<file path="src/rtl/hazard_forward_unit_pkg.sv">
// Shared encodings for the hazard/forwarding unit: EX forwarding-mux selects
// and the stall FSM state type.
package hazard_forward_unit_pkg;

    localparam logic [1:0] FWD_REG = 2'd0;  // ID/EX register-file value
    localparam logic [1:0] FWD_WB  = 2'd1;  // MEM/WB result
    localparam logic [1:0] FWD_MEM = 2'd2;  // EX/MEM ALU result

    typedef enum logic {
        ST_RUN   = 1'b0,
        ST_STALL = 1'b1
    } state_t;

endpackage

</file>
<file path="src/rtl/hazard_forward_unit_if.sv">
// ID-stage side bundle of the hazard/forwarding unit plus its pipeline-control
// outputs and debug view of the FSM and shadow slots.
interface hazard_forward_unit_if #(
    parameter int REG_AW = 5
) ();
    import hazard_forward_unit_pkg::*;

    // No valid/ready pair: the ID fields are taken as a new instruction on every
    // cycle where hold=0; the control outputs are level signals valid each cycle.
    logic [REG_AW-1:0]       id_rs;
    logic [REG_AW-1:0]       id_rt;
    logic                    id_use_rs;
    logic                    id_use_rt;
    logic [REG_AW-1:0]       id_dst;
    logic                    id_reg_write;
    logic                    id_mem_read;
    logic                    ex_branch_tk;
    logic                    hold;

    logic [1:0]              fwd_a_sel;
    logic [1:0]              fwd_b_sel;
    logic                    pc_we;
    logic                    ifid_we;
    logic                    ifid_flush;
    logic                    idex_bubble;

    state_t                  dbg_state;
    logic [1:0]              dbg_cnt;
    logic [3*(REG_AW+2)-1:0] dbg_slots;

    modport master (
        output id_rs, id_rt, id_use_rs, id_use_rt, id_dst, id_reg_write,
               id_mem_read, ex_branch_tk, hold,
        input  fwd_a_sel, fwd_b_sel, pc_we, ifid_we, ifid_flush, idex_bubble,
               dbg_state, dbg_cnt, dbg_slots
    );

    modport slave (
        input  id_rs, id_rt, id_use_rs, id_use_rt, id_dst, id_reg_write,
               id_mem_read, ex_branch_tk, hold,
        output fwd_a_sel, fwd_b_sel, pc_we, ifid_we, ifid_flush, idex_bubble,
               dbg_state, dbg_cnt, dbg_slots
    );

endinterface

</file>
<file path="src/rtl/hazard_forward_unit_fwd_select.sv">
// Forwarding comparator for one EX operand: the newest matching producer
// (EX slot before MEM slot) decides the select; register $0 never forwards.
module hazard_forward_unit_fwd_select #(
    parameter int REG_AW = 5
) (
    input  logic [REG_AW-1:0] src,
    input  logic              use_src,
    input  logic [REG_AW-1:0] ex_dst,
    input  logic              ex_reg_write,
    input  logic [REG_AW-1:0] mem_dst,
    input  logic              mem_reg_write,
    output logic [1:0]        sel
);
    import hazard_forward_unit_pkg::*;

    always_comb begin
        sel = FWD_REG;
        if (use_src && (src != '0)) begin
            if (ex_reg_write && (src == ex_dst)) begin
                sel = FWD_MEM;
            end else if (mem_reg_write && (src == mem_dst)) begin
                sel = FWD_WB;
            end
        end
    end

endmodule

</file>
<file path="src/rtl/hazard_forward_unit.sv">
// Hazard detection and forwarding control beside the ID stage: shadows EX/MEM/WB
// destination info, registers the EX operand selects, and drives stall/flush.
module hazard_forward_unit #(
    parameter int REG_AW      = 5,
    parameter int LOAD_STALLS = 1
) (
    input logic                  clk,
    input logic                  rst,
    hazard_forward_unit_if.slave bus
);
    import hazard_forward_unit_pkg::*;

    typedef struct packed {
        logic [REG_AW-1:0] dst;
        logic              reg_write;
        logic              mem_read;
    } slot_t;

    localparam logic [1:0] STALL_INIT  = 2'(LOAD_STALLS - 1);
    localparam logic       MULTI_STALL = (LOAD_STALLS > 1);

    slot_t      id_slot;
    slot_t      ex_q, ex_d, mem_q, mem_d, wb_q, wb_d;
    state_t     state_q, state_d;
    logic [1:0] cnt_q, cnt_d;
    logic [1:0] fwd_a_sel_q, fwd_a_sel_d;
    logic [1:0] fwd_b_sel_q, fwd_b_sel_d;
    logic [1:0] sel_a, sel_b;
    logic       hazard;
    logic       pc_we, ifid_we, ifid_flush, idex_bubble;

    assign id_slot = {bus.id_dst, bus.id_reg_write, bus.id_mem_read};

    // Load in EX whose destination the ID instruction actually reads.
    always_comb begin
        hazard = ex_q.mem_read && (ex_q.dst != '0) &&
                 ((bus.id_use_rs && (bus.id_rs == ex_q.dst)) ||
                  (bus.id_use_rt && (bus.id_rt == ex_q.dst)));
    end

    hazard_forward_unit_fwd_select #(.REG_AW(REG_AW)) u_fwd_a (
        .src          (bus.id_rs),
        .use_src      (bus.id_use_rs),
        .ex_dst       (ex_q.dst),
        .ex_reg_write (ex_q.reg_write),
        .mem_dst      (mem_q.dst),
        .mem_reg_write(mem_q.reg_write),
        .sel          (sel_a)
    );

    hazard_forward_unit_fwd_select #(.REG_AW(REG_AW)) u_fwd_b (
        .src          (bus.id_rt),
        .use_src      (bus.id_use_rt),
        .ex_dst       (ex_q.dst),
        .ex_reg_write (ex_q.reg_write),
        .mem_dst      (mem_q.dst),
        .mem_reg_write(mem_q.reg_write),
        .sel          (sel_b)
    );

    // Priority: hold freezes everything, then a taken branch, then load-use stall.
    always_comb begin
        state_d     = state_q;
        cnt_d       = cnt_q;
        pc_we       = 1'b1;
        ifid_we     = 1'b1;
        ifid_flush  = 1'b0;
        idex_bubble = 1'b0;
        if (bus.hold) begin
            pc_we   = 1'b0;
            ifid_we = 1'b0;
        end else if (bus.ex_branch_tk) begin
            ifid_flush  = 1'b1;
            idex_bubble = 1'b1;
            state_d     = ST_RUN;
            cnt_d       = '0;
        end else begin
            case (state_q)
                ST_RUN: begin
                    if (hazard) begin
                        pc_we       = 1'b0;
                        ifid_we     = 1'b0;
                        idex_bubble = 1'b1;
                        cnt_d       = STALL_INIT;
                        if (MULTI_STALL) begin
                            state_d = ST_STALL;
                        end
                    end
                end
                ST_STALL: begin
                    pc_we       = 1'b0;
                    ifid_we     = 1'b0;
                    idex_bubble = 1'b1;
                    cnt_d       = (cnt_q == 2'd0) ? 2'd0 : cnt_q - 2'd1;
                    if (cnt_q <= 2'd1) begin
                        state_d = ST_RUN;
                    end
                end
                default: begin
                    state_d = ST_RUN;
                    cnt_d   = '0;
                end
            endcase
        end
    end

    always_comb begin
        ex_d        = ex_q;
        mem_d       = mem_q;
        wb_d        = wb_q;
        fwd_a_sel_d = fwd_a_sel_q;
        fwd_b_sel_d = fwd_b_sel_q;
        if (!bus.hold) begin
            ex_d        = idex_bubble ? '0 : id_slot;
            mem_d       = ex_q;
            wb_d        = mem_q;
            fwd_a_sel_d = idex_bubble ? FWD_REG : sel_a;
            fwd_b_sel_d = idex_bubble ? FWD_REG : sel_b;
        end
    end

    always_ff @(posedge clk) begin
        if (rst) begin
            ex_q        <= '0;
            mem_q       <= '0;
            wb_q        <= '0;
            state_q     <= ST_RUN;
            cnt_q       <= '0;
            fwd_a_sel_q <= FWD_REG;
            fwd_b_sel_q <= FWD_REG;
        end else begin
            ex_q        <= ex_d;
            mem_q       <= mem_d;
            wb_q        <= wb_d;
            state_q     <= state_d;
            cnt_q       <= cnt_d;
            fwd_a_sel_q <= fwd_a_sel_d;
            fwd_b_sel_q <= fwd_b_sel_d;
        end
    end

    assign bus.fwd_a_sel   = fwd_a_sel_q;
    assign bus.fwd_b_sel   = fwd_b_sel_q;
    assign bus.pc_we       = pc_we;
    assign bus.ifid_we     = ifid_we;
    assign bus.ifid_flush  = ifid_flush;
    assign bus.idex_bubble = idex_bubble;
    assign bus.dbg_state   = state_q;
    assign bus.dbg_cnt     = cnt_q;
    assign bus.dbg_slots   = {ex_q, mem_q, wb_q};

endmodule

</file>
<file path="src/flat_wrapper.sv">
// flat-port wrapper written by rule: the top's interface ports become plain ports
module hazard_forward_unit_flat import hazard_forward_unit_pkg::*;
#(
    parameter int REG_AW      = 5,
    parameter int LOAD_STALLS = 1
)
  (clk, rst, bus_id_rs, bus_id_rt, bus_id_use_rs, bus_id_use_rt, bus_id_dst, bus_id_reg_write, bus_id_mem_read, bus_ex_branch_tk, bus_hold, bus_fwd_a_sel, bus_fwd_b_sel, bus_pc_we, bus_ifid_we, bus_ifid_flush, bus_idex_bubble, bus_dbg_state, bus_dbg_cnt, bus_dbg_slots);
  hazard_forward_unit_if #(.REG_AW(REG_AW)) bus_i ();
  input logic clk;
  input logic rst;
  input wire logic [$bits(bus_i.id_rs)-1:0] bus_id_rs;
  input wire logic [$bits(bus_i.id_rt)-1:0] bus_id_rt;
  input wire logic [$bits(bus_i.id_use_rs)-1:0] bus_id_use_rs;
  input wire logic [$bits(bus_i.id_use_rt)-1:0] bus_id_use_rt;
  input wire logic [$bits(bus_i.id_dst)-1:0] bus_id_dst;
  input wire logic [$bits(bus_i.id_reg_write)-1:0] bus_id_reg_write;
  input wire logic [$bits(bus_i.id_mem_read)-1:0] bus_id_mem_read;
  input wire logic [$bits(bus_i.ex_branch_tk)-1:0] bus_ex_branch_tk;
  input wire logic [$bits(bus_i.hold)-1:0] bus_hold;
  output wire logic [$bits(bus_i.fwd_a_sel)-1:0] bus_fwd_a_sel;
  output wire logic [$bits(bus_i.fwd_b_sel)-1:0] bus_fwd_b_sel;
  output wire logic [$bits(bus_i.pc_we)-1:0] bus_pc_we;
  output wire logic [$bits(bus_i.ifid_we)-1:0] bus_ifid_we;
  output wire logic [$bits(bus_i.ifid_flush)-1:0] bus_ifid_flush;
  output wire logic [$bits(bus_i.idex_bubble)-1:0] bus_idex_bubble;
  output wire logic [$bits(bus_i.dbg_state)-1:0] bus_dbg_state;
  output wire logic [$bits(bus_i.dbg_cnt)-1:0] bus_dbg_cnt;
  output wire logic [$bits(bus_i.dbg_slots)-1:0] bus_dbg_slots;
  assign bus_i.id_rs = bus_id_rs;
  assign bus_i.id_rt = bus_id_rt;
  assign bus_i.id_use_rs = bus_id_use_rs;
  assign bus_i.id_use_rt = bus_id_use_rt;
  assign bus_i.id_dst = bus_id_dst;
  assign bus_i.id_reg_write = bus_id_reg_write;
  assign bus_i.id_mem_read = bus_id_mem_read;
  assign bus_i.ex_branch_tk = bus_ex_branch_tk;
  assign bus_i.hold = bus_hold;
  assign bus_fwd_a_sel = bus_i.fwd_a_sel;
  assign bus_fwd_b_sel = bus_i.fwd_b_sel;
  assign bus_pc_we = bus_i.pc_we;
  assign bus_ifid_we = bus_i.ifid_we;
  assign bus_ifid_flush = bus_i.ifid_flush;
  assign bus_idex_bubble = bus_i.idex_bubble;
  assign bus_dbg_state = bus_i.dbg_state;
  assign bus_dbg_cnt = bus_i.dbg_cnt;
  assign bus_dbg_slots = bus_i.dbg_slots;
  hazard_forward_unit #(.REG_AW(REG_AW), .LOAD_STALLS(LOAD_STALLS)) u_core (.clk(clk), .rst(rst), .bus(bus_i));
endmodule
</file>
<file path="config.mk">
export PLATFORM = ihp-sg13g2
export DESIGN_NAME = hazard_forward_unit_flat
export DESIGN_NICKNAME = d
export VERILOG_FILES = /design/src/rtl/hazard_forward_unit_pkg.sv /design/src/rtl/hazard_forward_unit_if.sv /design/src/rtl/hazard_forward_unit_fwd_select.sv /design/src/rtl/hazard_forward_unit.sv /design/src/flat_wrapper.sv
export SDC_FILE = /design/constraint.sdc
export NUM_CORES = 1
export LEC_CHECK = 0
export BUFFER_PORTS_ARGS = -buffer_cell sg13g2_buf_2
export CORE_MARGIN = 18
export CORE_UTILIZATION = 30
export CTS_CLUSTER_DIAMETER = 150
export CTS_CLUSTER_SIZE = 5
export DETAILED_ROUTE_END_ITERATION = 6
export MAX_ROUTING_LAYER = Metal4
export SYNTH_ARGS = -nofsm -noshare
export SYNTH_HDL_FRONTEND = slang
export SYNTH_SLANG_ARGS = --single-unit
</file>
<file path="constraint.sdc">
create_clock -name clk -period 1.35 [get_ports clk]
set_clock_uncertainty 0.1 [all_clocks]
set_input_delay 0.27 -clock clk [delete_from_list [all_inputs] [get_ports clk]]
set_output_delay 0.27 -clock clk [all_outputs]
set_load 0.05 [all_outputs]
</file>
<file path="ihp-sg13g2_excerpts/config.mk">
# From ihp-sg13g2/config.mk (excerpt)
# The design's config.mk overrides what is set with ?=.
export DONT_USE_CELLS += \
sg13g2_lgcp_1 \
sg13g2_sighold \
sg13g2_slgcp_1 \
sg13g2_dfrbp_2
export IO_PLACER_V ?= Metal2
export IO_PLACER_H ?= Metal3
export CORE_MARGIN ?= 17.5
export PLACE_DENSITY ?= 0.65
export MIN_ROUTING_LAYER    ?= Metal2
export MAX_ROUTING_LAYER    ?= Metal5
</file>
<file path="ihp-sg13g2_excerpts/tech.lef">
# From ihp-sg13g2/lef/sg13g2_tech.lef (excerpt)
LAYER Metal1
  TYPE ROUTING ;
  DIRECTION HORIZONTAL ;
  PITCH 0.42 ;
  WIDTH 0.16 ;
END Metal1
LAYER Metal2
  TYPE ROUTING ;
  DIRECTION VERTICAL ;
  PITCH 0.48 ;
  WIDTH 0.20 ;
END Metal2
LAYER Metal3
  TYPE ROUTING ;
  DIRECTION HORIZONTAL ;
  PITCH 0.42 ;
  WIDTH 0.20 ;
END Metal3
LAYER Metal4
  TYPE ROUTING ;
  DIRECTION VERTICAL ;
  PITCH 0.48 ;
  WIDTH 0.20 ;
END Metal4
LAYER Metal5
  TYPE ROUTING ;
  DIRECTION HORIZONTAL ;
  PITCH 0.42 ;
  WIDTH 0.20 ;
END Metal5
# From ihp-sg13g2/lef/sg13g2_stdcell.lef (excerpt)
SITE CoreSite
  CLASS CORE ;
  SIZE 0.48 BY 3.78 ;
END CoreSite
</file>
<file path="ihp-sg13g2_excerpts/setRC.tcl">
# From ihp-sg13g2/setRC.tcl (excerpt)
# Resistance in kohm and capacitance in pF, per um of wire. Final timing uses extracted values instead.
set_layer_rc -layer Metal2 -resistance 2.53519E-03 -capacitance 1.69121E-04
set_layer_rc -layer Metal3 -resistance 1.54329E-03 -capacitance 1.82832E-04
set_layer_rc -layer Metal4 -resistance 6.31424E-04 -capacitance 1.66454E-04
set_layer_rc -layer Metal5 -resistance 6.84051E-04 -capacitance 8.57431E-05
set_wire_rc -signal -resistance 2.07259E-03 -capacitance 1.73072E-04
set_wire_rc -clock -resistance 2.48603E-03 -capacitance 1.44812E-04
</file>
<file path="ihp-sg13g2_excerpts/cells.lib">
/* Excerpt of the cell library that the flow read, with its values unchanged. It holds, for a
   selection of cell families, the type with the most instances after synthesis (run 1). It also
   covers part of the worst setup path after synthesis (run 1). Some of that path's arcs have their
   delay table, with only the index points near the path's slews and loads. Where several tables fit
   an arc's edges, the slowest sets its delay; tables that set no delay on this path are left out.
   Everything else is left out. */
/* ihp-sg13g2/lib/sg13g2_stdcell_typ_1p20V_25C.lib */
library (sg13g2_stdcell_typ_1p20V_25C) {
  delay_model : table_lookup;
  capacitive_load_unit (1,pf);
  leakage_power_unit : "1pW";
  time_unit : "1ns";
  voltage_unit : "1V";
  input_threshold_pct_fall : 50;
  input_threshold_pct_rise : 50;
  nom_temperature : 25;
  nom_voltage : 1.2;
  output_threshold_pct_fall : 50;
  output_threshold_pct_rise : 50;
  slew_lower_threshold_pct_fall : 20;
  slew_lower_threshold_pct_rise : 20;
  slew_upper_threshold_pct_fall : 80;
  slew_upper_threshold_pct_rise : 80;
  operating_conditions (sg13g2_stdcell_typ_1p20V_25C) {
    process : 1;
    temperature : 25;
    voltage : 1.2;
  }
  lu_table_template (TIMING_DELAY_7x7ds1) {
    variable_1 : input_net_transition;
    variable_2 : total_output_net_capacitance;
  }
  cell (sg13g2_a21oi_1) {
    area : 9.072;
    cell_leakage_power : 114.477;
    pin (Y) {
      direction : "output";
      function : "!((A1*A2)+B1)";
      timing () {
        related_pin : "A2";
        timing_sense : negative_unate;
        timing_type : combinational;
        cell_rise (TIMING_DELAY_7x7ds1) {
          index_1 ("0.0966, 0.174");
          index_2 ("0.039, 0.0648");
          values ( \
            "0.310125, 0.459486", \
            "0.338835, 0.488364" \
          );
        }
      }
    }
    pin (A1) {
      direction : "input";
      capacitance : 0.00301392;
      rise_capacitance : 0.00298592;
      fall_capacitance : 0.00304192;
    }
    pin (A2) {
      direction : "input";
      capacitance : 0.00304949;
      rise_capacitance : 0.00309582;
      fall_capacitance : 0.00300316;
    }
    pin (B1) {
      direction : "input";
      capacitance : 0.00287829;
      rise_capacitance : 0.0029488;
      fall_capacitance : 0.00280779;
    }
  }
  cell (sg13g2_buf_1) {
    area : 7.2576;
    pin (X) {
      direction : "output";
      function : "A";
      timing () {
        related_pin : "A";
        timing_sense : positive_unate;
        timing_type : combinational;
        cell_fall (TIMING_DELAY_7x7ds1) {
          index_1 ("0.0186, 0.0966");
          index_2 ("0.0234, 0.039");
          values ( \
            "0.107891, 0.142774", \
            "0.142136, 0.177085" \
          );
        }
      }
    }
    pin (A) {
      direction : "input";
      capacitance : 0.00226339;
      rise_capacitance : 0.00229273;
      fall_capacitance : 0.00223405;
    }
  }
  cell (sg13g2_dfrbpq_1) {
    area : 48.9888;
    cell_leakage_power : 510.516;
    pin (Q) {
      direction : "output";
      function : "IQ";
      timing () {
        related_pin : "CLK";
        timing_sense : non_unate;
        timing_type : rising_edge;
        cell_rise (TIMING_DELAY_7x7ds1) {
          index_1 ("0.0186, 0.0966");
          index_2 ("0.0648, 0.108");
          values ( \
            "0.336742, 0.456284", \
            "0.374646, 0.494267" \
          );
        }
      }
    }
    pin (CLK) {
      direction : "input";
      capacitance : 0.00276968;
      rise_capacitance : 0.00296935;
      fall_capacitance : 0.00253673;
    }
    pin (D) {
      direction : "input";
      capacitance : 0.00141962;
      rise_capacitance : 0.00140953;
      fall_capacitance : 0.00142972;
    }
    pin (RESET_B) {
      direction : "input";
      capacitance : 0.00508666;
      rise_capacitance : 0.00509659;
      fall_capacitance : 0.00507838;
    }
    ff (IQ,IQN) {
      clear : "RESET_B'";
      clocked_on : "CLK";
      next_state : "D";
    }
  }
  cell (sg13g2_nand2_1) {
    area : 7.2576;
    cell_leakage_power : 81.2456;
    pin (Y) {
      direction : "output";
      function : "!(A*B)";
    }
    pin (A) {
      direction : "input";
      capacitance : 0.00288593;
      rise_capacitance : 0.00292764;
      fall_capacitance : 0.00284422;
    }
    pin (B) {
      direction : "input";
      capacitance : 0.00297812;
      rise_capacitance : 0.00309603;
      fall_capacitance : 0.0028602;
    }
  }
  cell (sg13g2_o21ai_1) {
    area : 9.072;
    pin (Y) {
      direction : "output";
      function : "!((A1+A2)*B1)";
      timing () {
        related_pin : "A1";
        timing_sense : negative_unate;
        timing_type : combinational;
        cell_fall (TIMING_DELAY_7x7ds1) {
          index_1 ("0.0966, 0.174");
          index_2 ("0.001, 0.0234");
          values ( \
            "0.0732122, 0.176555", \
            "0.089886, 0.206298" \
          );
        }
      }
    }
    pin (A1) {
      direction : "input";
      capacitance : 0.00337155;
      rise_capacitance : 0.00346418;
      fall_capacitance : 0.00327892;
    }
    pin (A2) {
      direction : "input";
      capacitance : 0.0033406;
      rise_capacitance : 0.00352754;
      fall_capacitance : 0.00315366;
    }
    pin (B1) {
      direction : "input";
      capacitance : 0.00320963;
      rise_capacitance : 0.00329962;
      fall_capacitance : 0.00311964;
    }
  }
  cell (sg13g2_xor2_1) {
    area : 14.5152;
    pin (X) {
      direction : "output";
      function : "(A^B)";
      timing () {
        related_pin : "A";
        timing_sense : positive_unate;
        timing_type : combinational;
        when : "!B";
        cell_rise (TIMING_DELAY_7x7ds1) {
          index_1 ("0.174, 0.3294");
          index_2 ("0.001, 0.0234, 0.039");
          values ( \
            "0.133612, 0.266107, 0.356604", \
            "0.170334, 0.302101, 0.392365" \
          );
        }
      }
    }
    pin (A) {
      direction : "input";
      capacitance : 0.00574527;
      rise_capacitance : 0.00581365;
      fall_capacitance : 0.00567688;
    }
    pin (B) {
      direction : "input";
      capacitance : 0.00513561;
      rise_capacitance : 0.00521677;
      fall_capacitance : 0.00505445;
    }
  }
}
</file>
# --- The excerpt's cells in the synthesized netlist (run 1) ---
synth_cells_by_type:
  columns: ["lib_cell", "count", "total_area_um2"]
  rows:
  - ["nand2_1", 45, 326.6]
  - ["dfrbpq_1", 28, 1371.7]
  - ["a21oi_1", 17, 154.2]
  - ["o21ai_1", 16, 145.2]
  - ["xor2_1", 10, 145.2]
  - ["buf_1", 9, 65.3]
  - ["types not in the excerpt (18)", 53, 576.9]
  - ["total", 178, 2785.0]

# --- Cell delays on the worst setup path before layout (run 1) ---
# No wires, ideal clock.
synth_path_start:
  path_kind: "register -> output"
  launch_clk_at_ns: 0.0000
synth_arcs:
  columns: ["lib_cell", "pins", "edge_in_out", "in_slew_ns", "fanout", "output_load_pF", "cell_delay_ns"]
  rows:
  - ["dfrbpq_1", "CLK->Q", "rise->rise", 0.0000, 6, 0.0711, 0.3452]
  - ["xor2_1", "A->X", "rise->rise", 0.2944, 1, 0.0057, 0.1897]
  - ["nor4_2", "C->Y", "rise->fall", 0.1014, 2, 0.0058, 0.0650]
  - ["a22oi_1", "B1->Y", "fall->rise", 0.0417, 2, 0.0069, 0.1015]
  - ["o21ai_1", "A1->Y", "rise->fall", 0.1001, 1, 0.0022, 0.0797]
  - ["buf_1", "A->X", "fall->fall", 0.0422, 9, 0.0292, 0.1313]
  - ["a21oi_1", "A2->Y", "fall->rise", 0.0973, 2, 0.0523, 0.3874]
  - ["buf_1", "A->X", "rise->rise", 0.4517, 1, 0.0500, 0.2947]
synth_path_end:
  t_arrival_ns: 1.5944
  t_required_ns: 0.9800
  slack_ns: -0.6144

==> results.md, run 1 <==
* Final Hold Vio Count at 0
* HP Start: bus_id_dst[1]
* Cell depth of the worst flop-to-flop path at 6
* Antenna violations before repair at 0
* Post-layout util at 42.0%
* Commonest cells after routing, fill and taps aside: buf_2, nand2_1, buf_1
* Die width at 132 um
* Post-CTS Hold Buffers at 0
* First-pass GRT wire length at 10500 um
* Delay-heaviest family, CP: compound AO/OA/AOI/OAI gates
* WHS Path Cells at 3
* Max-fanout violation count at 0
* Synth top area cells: dfrbpq_1, nand2_1, a21oi_1
* Worst path cell trace: xor2_1, nor3_2, a22oi_1, o21ai_1, buf_4
* Drt pass-1 iters at 4
* Reg-to-Reg End: u_core.bus.dbg_cnt[0]
* DP Wirelength at 5570 um
* Post-synth top area share at 49.3%
* Via-to-Cell Ratio at 5.03
* Core area at 9070 um2
* Distinct cell type count after synthesis at 24
* Vias in the first global route at 1646
* Sw Pwr at 305 uW
* Num ports at 55
* Max-cap violations at 0
* Gr ovfl total at 0
* Nets at 317
* Clock-pin transition on the worst setup and hold timing paths at 0.05 ns
* Status: finished, violations left
* Failing checks: negative setup slack
* Worst path depth at 5
* Tap Cells at 0
* Die area at 17500 um2
* Register area share after synthesis at 49.3%
* Post-Layout Cell Count at 295
* Worst EP arrival at 1.18 ns
* Routed wire length on Metal3 at 3040 um
* Drt drc at 0
* Root buffer cell: buf_4
* Max VDD drop at 5560 uV
* Vias at 1483
* Crit path largest cell delay at 0.22 ns
* Inst Count DP at 286
* Max-slew violations at 0
* Static leakage at 0.339 uW
* Rows at 25
* Synth Cell Area at 2790 um2
* Post-route minimum period at 1.55 ns
* Worst hold margin at 0.134 ns
* Worst-path fanout max at 5
* Final setup fails at 3
* Internal at 1370 uW
* RSZ-0062 raised after global routing: yes
* Final worst slack at -0.197 ns
* Worst min path class: input pin to flip-flop
* Sw frac at 18.2%
* WL final at 6690 um
* Clock share of power at 20.3%
* FF+latch count, synth at 28
* CTS Buf Count at 5
* DR WL/cell at 22.7 um
* Hold EP: u_core.bus.dbg_slots[17]
* P per Cell Area at 440 nW/um2
* Share of cells above drive strength 1 at 24.1%
* Total power at 1680 uW
* Combinational group share of total power at 11.3%
* Critical path capture point type: output port
* Area grow syn2layout at 36.8%
* Largest net degree at the start of global routing at 9
* Remaining antenna violation count after routing at 0
* Metal2 wire length at 3450 um
* Final period util at 115%
* Die height at 132 um
* Normalized max-slew margin at 92.5%
* CP Launch Type: flip-flop
* Clock Sinks at 28
* ANT cells at 0
* Crit-path slowest cell: dfrbpq_2
* CTS tree: built
* Synth Instances at 178
* Initial Util at 30.7%
* Register-to-Register Setup Slack at 0.03 ns
* Setup CP Type: flip-flop to output port
* Total GRT Usage at 7.66%
* Slew @ Worst Pin at 0.187 ns
* Setup TNS at -0.577 ns
* Leading area contributor after synthesis: dfrbpq_1
* Port Buffer Count at 54
* Yosys warns at 1
* Reg-to-Reg Start: u_core.bus.dbg_slots[20]
* GPL Wtd Cong at 0.665
* Skew-Pair Late Insertion Delay at 0.20 ns
* Worst Path Required at 0.98 ns
* Initial DRC Count at 88
* Sequential cell fraction of total power at 68.4%
* Post-Synthesis Mean Instance Area at 15.6 um2
* Commonest non-fill, non-tap cell in the layout: buf_2
* Max frequency at 0.646 GHz
* H-tree depth at 2
* DR WL Metal4 at 196 um
* Clock Path Buffers at 2
* CP Buf/Inv Count at 1
[logic make-up after synthesis]
logic type      synth area share, %
other cells                   0.261
flops                          49.3
mux                           0.651
simple gates                   25.6
compound gates                 11.5
xor+xnor                       9.38
buf+inv                        3.32
[layout make-up]
type,count,area (um2)
timing repair buffer,91,778
fill,595,5260
multi-input combinational,135,1330
tie,28,203
inverter,5,27.2
sequential,28,1380
clock buffer,8,94.3
[per-layer routing]
metal	GRT usage (%)	share of wire, %	up-vias
Metal2	13.3	52	635
Metal1	-	-	826
Metal4	0.244	2.9	0
Metal3	8.99	45	22
Metal5	-	0	-
[worst reg2reg max path, delay by kind of cell (launching register included)]
family / cells / stage delay (ns)
AOI/OAI and AO/OA: 2 / 0.30
xor gates and xnor gates: 1 / 0.12
buffers and inverters: 1 / 0.16
DFF: 1 / 0.22
muxes: 1 / 0.16
and+or+nand+nor: 1 / 0.14
[metrics by stage]
stage	instance area, um2	setup slack (ns)
floorplan	3000	-0.306
global placement	3680	-0.108
detailed placement	3680	-0.123
CTS	3800	-0.217
global route	3810	-0.291
finish	3810	-0.197
[how the worst max path moves through the flow]
stage,startpoint,end,slack [ns]
finish,u_core.bus.dbg_slots[20],bus_idex_bubble,-0.20
global route,u_core.bus.dbg_slots[20],bus_pc_we,-0.29
CTS,u_core.bus.dbg_slots[18],bus_ifid_we,-0.22
detailed placement,bus_id_rt[4],bus_pc_we,-0.12
global placement,bus_id_rt[4],bus_pc_we,-0.11
floorplan,u_core.bus.dbg_slots[20],u_core.bus.dbg_cnt[0],-0.31
[cells in the mapped netlist]
library cell	n
nor2_1	6
mux2_1	1
nor4_1	1
nand3b_1	2
o21ai_1	16
or2_1	1
nor3_1	6
nor3_2	1
nand4_1	2
tiehi	1
xnor2_1	8
or4_1	4
or3_1	1
nor2b_1	5
buf_1	9
nand2_1	45
xor2_1	10
inv_1	5
a22oi_1	2
nand2b_1	2
nand3_1	3
dfrbpq_1	28
nor4_2	2
a21oi_1	17
[registers in the layout, summed over array words and instances (netlist names)]
register	cells
u_core.bus.dbg_cnt	2
u_core.bus.dbg_slots	21
u_core.bus.dbg_state	1
u_core.bus.fwd_a_sel	2
u_core.bus.fwd_b_sel	2
[repair_timing]
item,in CTS,in global routing
setup endpoints to repair,4,16
resized for setup,2,3
setup buffers,1,0
pin swaps,3,3
[power by group through the flow]
| stage | registers (uW) | logic, uW | clock network, uW |
|---|---|---|---|
| after floorplan | 1180 | 85.1 | 0 |
| after global placement | 1160 | 181 | 0 |
| after detailed placement | 1160 | 185 | 0 |
| after CTS | 1150 | 187 | 353 |
| after global routing | 1150 | 208 | 388 |
| final | 1150 | 189 | 341 |
No activity file was read; power rests on OpenSTA's default activity.
==> run 2: changes to the inputs <==
--- a/config.mk
+++ b/config.mk
@@ -11,3 +11,3 @@
 export CTS_CLUSTER_DIAMETER = 150
-export CTS_CLUSTER_SIZE = 5
+export CTS_CLUSTER_SIZE = 4
 export DETAILED_ROUTE_END_ITERATION = 6
==> constraint.sdc (replaced) <==
create_clock -name clk -period 1.35 [get_ports clk]
set_clock_uncertainty 0.1 [all_clocks]
set_input_delay 0.0675 -clock clk [delete_from_list [all_inputs] [get_ports clk]]
set_output_delay 0.0675 -clock clk [all_outputs]
set_load 0.05 [all_outputs]
==> run 2 against run 1 <==
Against the previous run:
- the flow now finishes without violations
- critical endpoint is now bus_ifid_we
- sequential cell count is the same
- sequential power about the same
- critical path depth increased by 1
- core utilization is essentially flat
- worst hold slack lost 0.10 ns
- sequential share of layout area about the same
- first-iteration DRC count is 11% higher
- largest cell class unchanged
- routed wire length decreased by 1.9%
==> results.md, run 2 (same netlist as run 1, synthesis figures left out) <==
* Die area at 17500 um2 (unchanged)
* Die height at 132 um (unchanged)
* Max VDD drop at 2690 uV (-52%)
* Skew-Pair Late Insertion Delay at 0.20 ns (about the same)
* Worst-path fanout max at 4 (-1)
* Final setup fails at 0 (-3)
* Commonest cells after routing, fill and taps aside: buf_2, nand2_1, tiehi
* Max frequency at 0.744 GHz (+15%)
* Max-slew violations at 0 (unchanged)
* Slew @ Worst Pin at 0.343 ns (+0.156 ns)
* CTS tree: built
* Status: completed
* Largest register FFs at 21 (unchanged)
* Drt drc at 0 (unchanged)
* Largest net degree at the start of global routing at 9 (unchanged)
* Root buffer cell: buf_4
* Port Buffer Count at 54 (unchanged)
* Total GRT Usage at 7.29% (-0.37 points)
* Num ports at 55 (unchanged)
* Drt pass-1 iters at 6 (+2)
* WL final at 6560 um (-1.9%)
* Via-to-Cell Ratio at 5.11 (+1.6%)
* CP Launch Type: flip-flop
* Reg area at 1380 um2 (unchanged)
* Clock-pin transition on the worst setup and hold timing paths at 0.05 ns (about the same)
* Critical path capture point type: output port
* Multi-input logic area at 1320 um2 (-0.55%)
* Max-cap violations at 0 (unchanged)
* Area grow syn2layout at 36.9% (about the same)
* Gr ovfl total at 0 (unchanged)
* ANT cells at 0 (unchanged)
* Worst hold margin at 0.0325 ns (-0.102 ns)
* Commonest non-fill, non-tap cell in the layout: buf_2
* First-pass GRT wire length at 10000 um (-4.7%)
* Vias at 1455 (-1.9%)
* Rows at 25 (unchanged)
* CTS Buf Count at 5 (unchanged)
* Clock Sinks at 28 (unchanged)
* Worst Path Required at 1.18 ns (+0.20 ns)
* Static leakage at 0.341 uW (+0.34%)
* H-tree depth at 2 (unchanged)
* RSZ-0062 raised after global routing: yes
* Post-route minimum period at 1.34 ns (-0.204 ns)
* Vias in the first global route at 1517 (-7.8%)
* Remaining antenna violation count after routing at 0 (unchanged)
* Initial Util at 30.7% (unchanged)
* Number of fill cells in the layout at 593 (-0.34%)
* GPL Wtd Cong at 0.662 (-0.47%)
* Worst min path class: input pin to flip-flop
* Antenna violations before repair at 0 (unchanged)
* DP Wirelength at 5330 um (-4.3%)
* Initial DRC Count at 98 (+11%)
* P per Cell Area at 441 nW/um2 (+0.13%)
* Core area at 9070 um2 (unchanged)
* Nets at 307 (-3.2%)
* Setup CP Type: flip-flop to output port
* Normalized max-slew margin at 86.3% (-6.2 points)
* Tap Cells at 0 (unchanged)
* Share of cells above drive strength 1 at 24.9% (+0.84 points)
* Die width at 132 um (unchanged)
* Final period util at 99.5% (-15 points)
* Final Hold Vio Count at 0 (unchanged)
* Setup TNS at 0 ns (+0.577 ns)
* DR WL/cell at 23.0 um (+1.5%)
* Max-fanout violation count at 0 (unchanged)
* Clock Path Buffers at 2 (unchanged)
* Worst EP arrival at 1.18 ns (about the same)
## run 2: power breakdown
part,switching [uW],total (uW),internal [uW]
registers,11.1,1150,1140
logic,113,194,80.4
clock network,179,341,162
total,303,1680,1380
## run 2: area by class of cell
type,instances,share of cell area [%]
Multi-Input combinational cell,135,34.6
Clock buffer,8,2.47
Inverter,5,0.714
Tie cell,28,5.33
Timing Repair Buffer,81,20.7
Sequential cell,28,36.2
## run 2: worst paths after layout
kind,cells after the start,endpoint,slack (ns),from
setup reg to reg,6,u_core.bus.dbg_slots[17],0.06,u_core.bus.dbg_slots[16]
hold reg to reg,2,u_core.bus.fwd_a_sel[1],0.19,u_core.bus.fwd_a_sel[1]
setup / recovery,6,bus_ifid_we,0.006,u_core.bus.dbg_slots[16]
hold / removal,4,u_core.bus.dbg_cnt[1],0.03,bus_ex_branch_tk
## run 2: worst max-delay path, cell delays in order (launching register included)
cell      delay, ns
dfrbpq_2       0.21
xor2_1         0.12
nor4_2         0.15
a22oi_1        0.12
o21ai_1        0.16
a21oi_2        0.10
buf_4          0.12
## run 2: per-stage QoR
stage / utilization, % / power, uW / worst slack (ns) / instance area (um2) / std cells
2_1_floorplan: - / 1270 / -0.307 / 3010 / 205
3_3_place_gp: 38.5 / 1330 / 0.0814 / 3490 / 260
3_5_place_dp: 38.5 / 1330 / 0.0656 / 3490 / 260
4_1_cts: 41.5 / 1690 / -0.0207 / 3760 / 281
5_1_grt: 42.0 / 1740 / -0.0729 / 3810 / 285
6_report: 42.0 / 1680 / 0.00641 / 3810 / 285
## run 2: layer usage
layer / vias to the layer above / global-route usage (%) / routed length (um)
Metal1: 804 / - / -
Metal2: 629 / 13.4 / 3590
Metal3: 22 / 8.14 / 2880
Metal4: 0 / 0 / 92
Metal5: - / - / 0
## run 2: what timing repair did
action / 4_1_cts / 5_1_grt
hold endpoints to repair: 8 / 0
setup buffers: 5 / 6
endpoints found under the setup margin: 3 / 14
gates resized for setup: 2 / 5
hold buffers: 8 / 0
pin swaps: 3 / 6
==> run 3: changes to the inputs <==
CORE_MARGIN = not set   (was 18)
clock period = 1.7 ns   (was 1.35 ns; I/O delays follow)
==> run 3 against run 2 <==
Against the previous run:
- via count is 3.5% lower
- final area fell by 4.1%
- core utilization down 1.7 points
- critical path type unchanged
- register-to-register slack better by 0.27 ns
- non-clock buffer count is 12 lower
- final cell count shrank 5.3%
- critical endpoint is now bus_idex_bubble
- critical path depth is 1 lower
- sequential cell count unchanged
- routed wire length decreased by 3.1%
- first-iteration DRC count fell by 26%
- combinational power is 27% lower
- total power is 23% lower
==> results.md, run 3 (same netlist as run 1, synthesis figures left out) <==
* Status: completed
* Rows at 25 (unchanged)
* Largest net degree at the start of global routing at 9 (unchanged)
* Final setup fails at 0 (unchanged)
* Final Hold Vio Count at 0 (unchanged)
* Clock Path Buffers at 2 (unchanged)
* Max-cap violations at 0 (unchanged)
* H-tree depth at 2 (unchanged)
* Metal2 wire length at 3370 um (-6.2%)
* Placed cell areas at 3470 um2 (-0.68%)
* CTS tree: built
* Placement Setup Slack at 0.328 ns (+0.263 ns)
* CP Launch Type: flip-flop
* Combinational group share of total power at 10.9% (-0.6 points)
* Vias in the first global route at 1492 (-1.6%)
* Sw frac at 17.9% (-0.14 points)
* Skew-Pair Late Insertion Delay at 0.20 ns (about the same)
* Worst EP arrival at 1.37 ns (+0.19 ns)
* Clock-pin transition on the worst setup and hold timing paths at 0.05 ns (about the same)
* CTS Buf Count at 5 (unchanged)
* Normalized max-slew margin at 86.7% (+0.39 points)
* Commonest non-fill, non-tap cell in the layout: buf_2
* Number of setup buffers added after CTS at 0 (-5)
* Design area at 3660 um2 (-4.1%)
* DP Wirelength at 5210 um (-2.3%)
* Sw Pwr at 232 uW (-23%)
* ANT cells at 0 (unchanged)
* Vias at 1404 (-3.5%)
* WL final at 6360 um (-3.1%)
* Internal at 1070 uW (-23%)
* Port Buffer Count at 54 (unchanged)
* Setup TNS at 0 ns (unchanged)
* Drt drc at 0 (unchanged)
* Via-to-Cell Ratio at 5.20 (+1.9%)
* Tap Cells at 0 (unchanged)
* DR WL/cell at 23.6 um (+2.3%)
* P per Cell Area at 355 nW/um2 (-19%)
* Drt pass-1 iters at 4 (-2)
* First-pass GRT wire length at 9810 um (-2.1%)
* Worst Path Required at 1.51 ns (+0.33 ns)
* Max VDD drop at 2160 uV (-20%)
* Antenna violations before repair at 0 (unchanged)
* Root buffer cell: buf_4
* Clock Sinks at 28 (unchanged)
* Post-route minimum period at 1.55 ns
* Largest register FFs at 21 (unchanged)
* Commonest cells after routing, fill and taps aside: buf_2, nand2_1, dfrbpq_1, tiehi
* Total GRT Usage at 7.23% (-0.057 points)
* Worst-path fanout max at 6 (+2)
* Critical path capture point type: output port
* Share of cells above drive strength 1 at 23.3% (-1.6 points)
* Max-fanout violation count at 0 (unchanged)
* Initial DRC Count at 73 (-26%)
* Area grow syn2layout at 31.3%
* Sequential cell fraction of total power at 70.2% (+2.0 points)
* Final period util at 91.4%
* Nets at 295 (-3.9%)
* Setup CP Type: flip-flop to output port
* Remaining antenna violation count after routing at 0 (unchanged)
* CTS resizes at 0 (-2)
* RSZ-0062 raised after global routing: no
* Max frequency at 0.643 GHz
* Die height at 131 um (-0.76%)
* Slew @ Worst Pin at 0.333 ns (-0.00979 ns)
* Num ports at 55 (unchanged)
* Max-slew violations at 0 (unchanged)
* GPL Wtd Cong at 0.660 (-0.30%)
* Core area at 9070 um2 (unchanged)
* Routed wire length on Metal3 at 2850 um (-0.80%)
* Static leakage at 0.351 uW (+3.2%)
* DR WL Metal4 at 139 um (+51%)
* Gr ovfl total at 0 (unchanged)
* Initial Util at 30.7% (unchanged)
* Die area at 17300 um2 (-1.5%)
* Post-layout util at 40.3% (-1.7 points)
* Worst min path class: input pin to flip-flop
* Final worst slack at 0.146 ns (+0.139 ns)
* Clock share of power at 18.9% (-1.4 points)
* Die width at 131 um (-0.76%)
-- run 3: power groups by stage --
stage / registers (uW) / clock network (uW) / logic (uW)
after floorplan: 936 / 0 / 67.4
after global placement: 923 / 0 / 132
after detailed placement: 924 / 0 / 132
after CTS: 910 / 256 / 142
after global routing: 910 / 284 / 156
final: 911 / 245 / 142
-- run 3: path summary, 6_finish.rpt --
kind / depth (start not counted) / end / from / slack [ns]
max: 5 / bus_idex_bubble / u_core.bus.dbg_slots[16] / 0.15
min: 3 / u_core.bus.dbg_slots[0] / bus_hold / 0.01
max reg2reg: 5 / u_core.bus.dbg_cnt[0] / u_core.bus.dbg_slots[16] / 0.33
min reg2reg: 2 / u_core.bus.fwd_b_sel[0] / u_core.bus.fwd_b_sel[0] / 0.20
-- run 3: per-layer routing --
metal / global-route usage (%) / vias to the layer above / share of wire, %
Metal1: - / 782 / -
Metal2: 12.7 / 598 / 53
Metal3: 8.32 / 24 / 45
Metal4: 0.328 / 0 / 2.2
Metal5: - / - / 0
-- run 3: metrics by stage --
step                      hold slack (ns)  instances  total power [uW]
after global placement              0.158        258              1060
after floorplan                    0.0901        205              1000
final                              0.0130        270              1300
after global routing               0.0198        270              1350
after CTS                          0.0163        270              1310
after detailed placement            0.161        258              1060
-- run 3: repair_timing --
action,CTS,global route
endpoints found under the hold margin,7,0
setup endpoints to repair,0,0
hold buffers,7,0
-- run 3: layout make-up --
class / count / area (um2)
Sequential cell: 28 / 1370
Timing Repair Buffer: 69 / 662
Multi-Input combinational cell: 135 / 1320
Fill cell: 594 / 5420
Inverter: 5 / 27.2
Clock buffer: 5 / 72.6
Tie cell: 28 / 203
-- run 3: worst max-delay path, cell delays in order (launching register included) --
cell      delay, ns
dfrbpq_1       0.24
xor2_1         0.14
nor4_2         0.15
a22oi_1        0.12
o21ai_1        0.29
buf_2          0.24
